**config.mk**
```make
export PLATFORM = ihp-sg13g2
export DESIGN_NAME = operand_stage
export DESIGN_NICKNAME = d
export VERILOG_FILES = /design/src/rtl/mips_pkg.sv /design/src/rtl/operand_stage_reg_file.sv /design/src/rtl/operand_stage.sv
export SDC_FILE = /design/constraint.sdc
export NUM_CORES = 2
export LEC_CHECK = 0
export BUFFER_PORTS_ARGS = -buffer_cell sg13g2_buf_2
export CORE_ASPECT_RATIO = 0.8
export CORE_MARGIN = 20
export CORE_UTILIZATION = 60
export DETAILED_ROUTE_END_ITERATION = 8
export PLACE_DENSITY = 0.85
export SLEW_MARGIN = 20
export SYNTH_ARGS = -nofsm -noshare
export SYNTH_HDL_FRONTEND = slang
export SYNTH_SLANG_ARGS = --single-unit
```
**constraint.sdc**
```tcl
create_clock -name clk -period 1.45 [get_ports clk]
set_input_delay 0.145 -clock clk [delete_from_list [all_inputs] [get_ports clk]]
set_output_delay 0.145 -clock clk [all_outputs]
set_load 0.01 [all_outputs]
```
**src/rtl/mips_pkg.sv**
```systemverilog
// Shared Mini-MIPS datapath constants: widths, the zero register and the ALU op-codes
// that this stage passes straight through to the ALU.
package mips_pkg;

  localparam int DATA_W = 32;
  localparam int ADDR_W = 5;
  localparam int OP_W   = 3;

  localparam logic [ADDR_W-1:0] REG_ZERO = 5'd0;

  localparam logic [OP_W-1:0] ALU_ADD = 3'b000;
  localparam logic [OP_W-1:0] ALU_SUB = 3'b001;
  localparam logic [OP_W-1:0] ALU_AND = 3'b010;
  localparam logic [OP_W-1:0] ALU_OR  = 3'b011;
  localparam logic [OP_W-1:0] ALU_XOR = 3'b100;
  localparam logic [OP_W-1:0] ALU_NOR = 3'b101;
  localparam logic [OP_W-1:0] ALU_SLT = 3'b110;
  localparam logic [OP_W-1:0] ALU_SLL = 3'b111;

endpackage

```
**src/rtl/operand_stage_reg_file.sv**
```systemverilog
// General-purpose register file: two combinational read ports, one clocked write port,
// r0 hardwired to zero, whole array cleared by the asynchronous reset.
module reg_file #(
  parameter int DATA_W = 32,
  parameter int ADDR_W = 5
) (
  input  logic              clk,
  input  logic              rst_n,
  input  logic [ADDR_W-1:0] ra1_i,
  output logic [DATA_W-1:0] rd1_o,
  input  logic [ADDR_W-1:0] ra2_i,
  output logic [DATA_W-1:0] rd2_o,
  input  logic              we_i,
  input  logic [ADDR_W-1:0] wa_i,
  input  logic [DATA_W-1:0] wd_i
);

  localparam int NREGS = 2**ADDR_W;

  logic [DATA_W-1:0] regs_q [NREGS];

  always_ff @(posedge clk or negedge rst_n) begin
    if (!rst_n) begin
      for (int i = 0; i < NREGS; i++) begin
        regs_q[i] <= '0;
      end
    end else if (we_i && (wa_i != '0)) begin
      regs_q[wa_i] <= wd_i;
    end
  end

  // r0 is forced here as well so the read path never depends on regs_q[0]
  assign rd1_o = (ra1_i == '0) ? '0 : regs_q[ra1_i];
  assign rd2_o = (ra2_i == '0) ? '0 : regs_q[ra2_i];

endmodule

```
**src/rtl/operand_stage.sv**
```systemverilog
// ID/EX boundary: resolves ALU operands from the register file with EX and WB forwarding,
// extends the immediate, and holds the result in a single-entry valid/ready pipeline register.
module operand_stage #(
  parameter int DATA_W = mips_pkg::DATA_W,
  parameter int ADDR_W = mips_pkg::ADDR_W,
  parameter int OP_W   = mips_pkg::OP_W
) (
  input  logic              clk,
  input  logic              rst_n,
  input  logic              in_valid,
  output logic              in_ready,
  input  logic [ADDR_W-1:0] rs,
  input  logic [ADDR_W-1:0] rt,
  input  logic [ADDR_W-1:0] dst,
  input  logic [15:0]       imm,
  input  logic              use_imm,
  input  logic              sign_ext,
  input  logic [OP_W-1:0]   op,
  input  logic              flush,
  input  logic              ex_ready,
  input  logic              ex_fwd_en,
  input  logic [ADDR_W-1:0] ex_fwd_addr,
  input  logic [DATA_W-1:0] ex_fwd_data,
  input  logic              wb_en,
  input  logic [ADDR_W-1:0] wb_addr,
  input  logic [DATA_W-1:0] wb_data,
  output logic              out_valid,
  output logic [DATA_W-1:0] alu_a,
  output logic [DATA_W-1:0] alu_b,
  output logic [OP_W-1:0]   alu_op,
  output logic [ADDR_W-1:0] dst_q
);

  import mips_pkg::*;

  logic [DATA_W-1:0] rf_rs, rf_rt;
  logic [DATA_W-1:0] res_a, res_rt, res_b, imm_ext;
  logic              accept;

  logic              valid_q, valid_d;
  logic [DATA_W-1:0] a_q, a_d;
  logic [DATA_W-1:0] b_q, b_d;
  logic [OP_W-1:0]   op_q, op_d;
  logic [ADDR_W-1:0] dst_q_q, dst_q_d;

  reg_file #(
    .DATA_W (DATA_W),
    .ADDR_W (ADDR_W)
  ) u_reg_file (
    .clk   (clk),
    .rst_n (rst_n),
    .ra1_i (rs),
    .rd1_o (rf_rs),
    .ra2_i (rt),
    .rd2_o (rf_rt),
    .we_i  (wb_en),
    .wa_i  (wb_addr),
    .wd_i  (wb_data)
  );

  // Priority: zero register, then the younger EX result, then same-cycle writeback.
  function automatic logic [DATA_W-1:0] resolve(
    input logic [ADDR_W-1:0] src,
    input logic [DATA_W-1:0] rf_val,
    input logic              ex_en,
    input logic [ADDR_W-1:0] ex_addr,
    input logic [DATA_W-1:0] ex_data,
    input logic              w_en,
    input logic [ADDR_W-1:0] w_addr,
    input logic [DATA_W-1:0] w_data
  );
    logic [DATA_W-1:0] r;
    if (src == REG_ZERO)                  r = '0;
    else if (ex_en && (ex_addr == src))   r = ex_data;
    else if (w_en && (w_addr == src))     r = w_data;
    else                                  r = rf_val;
    return r;
  endfunction

  always_comb begin
    res_a   = resolve(rs, rf_rs, ex_fwd_en, ex_fwd_addr, ex_fwd_data, wb_en, wb_addr, wb_data);
    res_rt  = resolve(rt, rf_rt, ex_fwd_en, ex_fwd_addr, ex_fwd_data, wb_en, wb_addr, wb_data);
    imm_ext = {{(DATA_W-16){imm[15] & sign_ext}}, imm};
    res_b   = use_imm ? imm_ext : res_rt;
  end

  assign in_ready = !valid_q || ex_ready;
  assign accept   = in_valid && in_ready;

  always_comb begin
    valid_d = valid_q;
    a_d     = a_q;
    b_d     = b_q;
    op_d    = op_q;
    dst_q_d = dst_q_q;
    if (flush) begin
      valid_d = 1'b0;
    end else if (accept) begin
      valid_d = 1'b1;
      a_d     = res_a;
      b_d     = res_b;
      op_d    = op;
      dst_q_d = dst;
    end else if (ex_ready) begin
      valid_d = 1'b0;
    end
  end

  always_ff @(posedge clk or negedge rst_n) begin
    if (!rst_n) begin
      valid_q <= 1'b0;
      a_q     <= '0;
      b_q     <= '0;
      op_q    <= '0;
      dst_q_q <= '0;
    end else begin
      valid_q <= valid_d;
      a_q     <= a_d;
      b_q     <= b_d;
      op_q    <= op_d;
      dst_q_q <= dst_q_d;
    end
  end

  assign out_valid = valid_q;
  assign alu_a     = a_q;
  assign alu_b     = b_q;
  assign alu_op    = op_q;
  assign dst_q     = dst_q_q;

endmodule

```
==> flow_summary_export.csv <==
group,metric,value,unit
route,drtIter0Drc,5126,
setup_path,required,1730,ps
synthesis,ys_warn_count,1,
timing,rsz0062_at_grt,"yes",
route,via_count,46566,
power_and_ir_drop,power_density,723,nW/µm²
route,firstDrtPassIters,5,
timing,hold_viol_final,0,
timing,slew-limit-headroom,78.4,%
power_and_ir_drop,power_leakage,4470,nW
hold_path,holdPathStages,3,
synthesis,syn_nets,4299,
placement,dp_hpwl,221,mm
setup_path,reg2regPathDepth,8,
hold_path,hold_path_class,"in -> reg",
final_layout,nFillCells,6175,
setup_path,path_cells,"nand2b_1 > buf_2 > and2_1 > buf_8 > nand3_1 > buf_2 > nor4_1 > a221oi_1",
job,maxCapViolations,0,
global_routing,grt_max_degree,17,
global_routing,grt_pass1_wl,431,mm
global_routing,grt_pass1_vias,45480,
die,die_height,420,µm
setup_path,crit_fanout,5,
clocking,numClockSinks,1065,
global_routing,antenna_found_initial,1,
die,start_util,61.0,%
status,violations,"max-fanout violations, negative setup slack",
timing,tightest_slew,541,ps
timing,max_freq,681,MHz
die,die-area,216000,µm²
timing,fin_crit_sh,101,%
global_routing,grt_util_all_layers,18.0,%
synthesis,ys_types,37,
clocking,cts_buffers,183,
route,wire_per_inst,58.3,µm
timing,final.setup.worst_slack,-17.4,ps
final_layout,drive_above_1_share,19.6,%
die,nWellTaps,0,
final_layout,seq_area,52200,µm²
placement,io_buffer_count,190,
setup_path,r2r_end,"alu_b[5]$_DFFE_PN0P_",
route,antenna_left,0,
clocking,cts_tree,"done",
setup_path,r2r-start,"out_valid$_DFFE_PN0P_",
final_layout,finish.instance_area,128000,µm²
clocking,clk_latency,420,ps
synthesis,synth_top_area_cell,"dfrbpq_1",
hold_path,hp-start,"wb_data[24]",
synthesis,syn_avg_cell_area,25.9,µm²
synthesis,ys_ff_latch,1065,
timing,min_period,1470,ps
timing,drv_slew,0,
setup_path,slowest_stage,"nor4_1",
timing,timing.hold.ws,67.3,ps
die,die_w,515,µm
die,io_pins,191,
setup_path,r2r_slack,-20,ps
synthesis,synth_area_leaders,"dfrbpq_1, mux2_1, mux4_1",
setup_path,critPathKind,"reg -> reg",
route,wl_metal3,135,mm
timing,finalClockSkew,18.1,ps
power_and_ir_drop,vdd_drop_max,20900,µV
die,fp.coreArea,178000,µm²
clocking,cts_root_buf,"buf_16",
final_layout,multiInputGateArea,48200,µm²
synthesis,syn-instance-count,4182,
global_routing,overflow,0,
final_layout,area_delta_synth_final,18.2,%
route,drc,0,
setup_path,slowest_delay,280,ps
setup_path,crit_path_frequent_cell,"buf_2",
final_layout,layout_common_cells,"mux2_1, dfrbpq_1, buf_1, mux4_1, buf_2",
synthesis,syn_area,108000,µm²
power_and_ir_drop,power,92.4,mW
timing,drv_fanout,1,
final_layout,nets,5448,
timing,fin_setup_tns,-17.4,ps
final_layout,layout.cells.most_common,"mux2_1",
clocking,clkSlewWorstSetupHoldPaths,30,ps
final_layout,final_util,72.0,%
die,num_rows,99,
route,viasPerCell,8.72,
placement,routabilityCongestion,0.562,
setup_path,crit_path_end_kind,"flop",
hold_path,hold_end,"alu_b[24]$_DFFE_PN0P_",
clocking,clock_path_buffers,4,
setup_path,crit_arrival,1740,ps
synthesis,yosysTopAreaCellShare,48.2,%
route,wl_metal2,137,mm
timing,finalSetupViolations,1,
setup_path,critPathLaunchType,"flop",
clocking,h-tree-depth,5,
synthesis,ys_seq_area_share,48.2,%
route,routed_wl,311,mm
route,metal4_length,35.3,mm
placement,dpl_cell_area,118000,µm²
status,outcome,"complete, but fails checks",
## through the flow
stage	instances	setup WS, ps
after floorplan	4182	198
after global placement	5078	-919
after detailed placement	5079	-914
after CTS	5338	28.6
after global routing	5339	-4.47
final	5339	-17.4
## worst max-delay path by stage
| stage | from | slack, ps | endpoint |
|---|---|---|---|
| finish | out_valid$_DFFE_PN0P_ | -20 | alu_b[5]$_DFFE_PN0P_ |
| global route | out_valid$_DFFE_PN0P_ | -4 | alu_a[8]$_DFFE_PN0P_ |
| CTS | wb_addr[3] | 30 | u_reg_file.regs_q[605]$_DFFE_PN0P_ |
| detailed placement | in_valid | -910 | alu_a[1]$_DFFE_PN0P_ |
| global placement | in_valid | -920 | alu_a[2]$_DFFE_PN0P_ |
| floorplan | rs[2] | 200 | alu_a[14]$_DFFE_PN0P_ |
## registers in the layout, indices dropped and copies added (netlist names)
name / cells
alu_a: 32
alu_b: 32
alu_op: 3
dst_q: 5
out_valid: 1
u_reg_file.regs_q: 992
## metal layers
layer	vias to the layer above	track usage (%)	part of all wire, %
Metal1	19502	-	-
Metal2	23198	41.0	44
Metal3	3629	28.1	43
Metal4	237	3.68	11
Metal5	-	0.591	1.3
## Yosys cell counts, drive strengths merged
cell type	instances
mux2	1141
dfrbpq	1065
buf	516
mux4	497
o21ai	140
nor2	128
nand2	95
a21oi	85
inv	84
a22oi	74
a221oi	62
nand3	60
nand2b	36
nor3	34
nand4	28
nor4	28
and2	21
and3	15
nor2b	15
a21o	14
xor2	12
or3	9
xnor2	8
nand3b	7
and4	5
or2	3
## worst max-delay path: cells and delay by family (launching register included)
| kind | cells | cell delay (ps) |
|---|---|---|
| simple gates | 4 | 630 |
| buf+inv | 3 | 420 |
| flops | 1 | 180 |
| compound gates | 1 | 90 |
## repair_timing
action                                  in CTS  in global routing
hold endpoints to repair                   112                  0
endpoints found under the setup margin      26                 21
hold buffers                                67                  0
pin swaps                                    1                  5
setup buffers                                1                  0
gates resized for setup                      3                  4
## cell families (layout without fill, tap and decap cells)
family / Yosys count / after routing / share of synthesized area [%]
XOR/XNOR: 20 / 20 / 0.268
AO/OA/AOI/OAI: 375 / 375 / 3.62
flip-flops: 1065 / 1065 / 48.2
buffers and inverters: 600 / 1755 / 7.33
other: 0 / 2 / 0
AND/OR/NAND/NOR: 484 / 484 / 3.99
multiplexers: 1638 / 1638 / 36.6
## cell type report
class | count | share of cell area, %
Sequential cell | 1065 | 40.8
Clock buffer | 190 | 6.74
Antenna cell | 2 | 0.00851
Inverter | 84 | 0.362
Timing Repair Buffer | 1480 | 14.4
Clock inverter | 1 | 0.00425
Multi-Input combinational cell | 2517 | 37.7
## power by group
group          switching, mW  internal (mW)
sequential              3.50           47.2
clock                   9.73           19.1
combinational           5.33           7.58
total                   18.5           73.9
(Power assumes the default switching activity.)
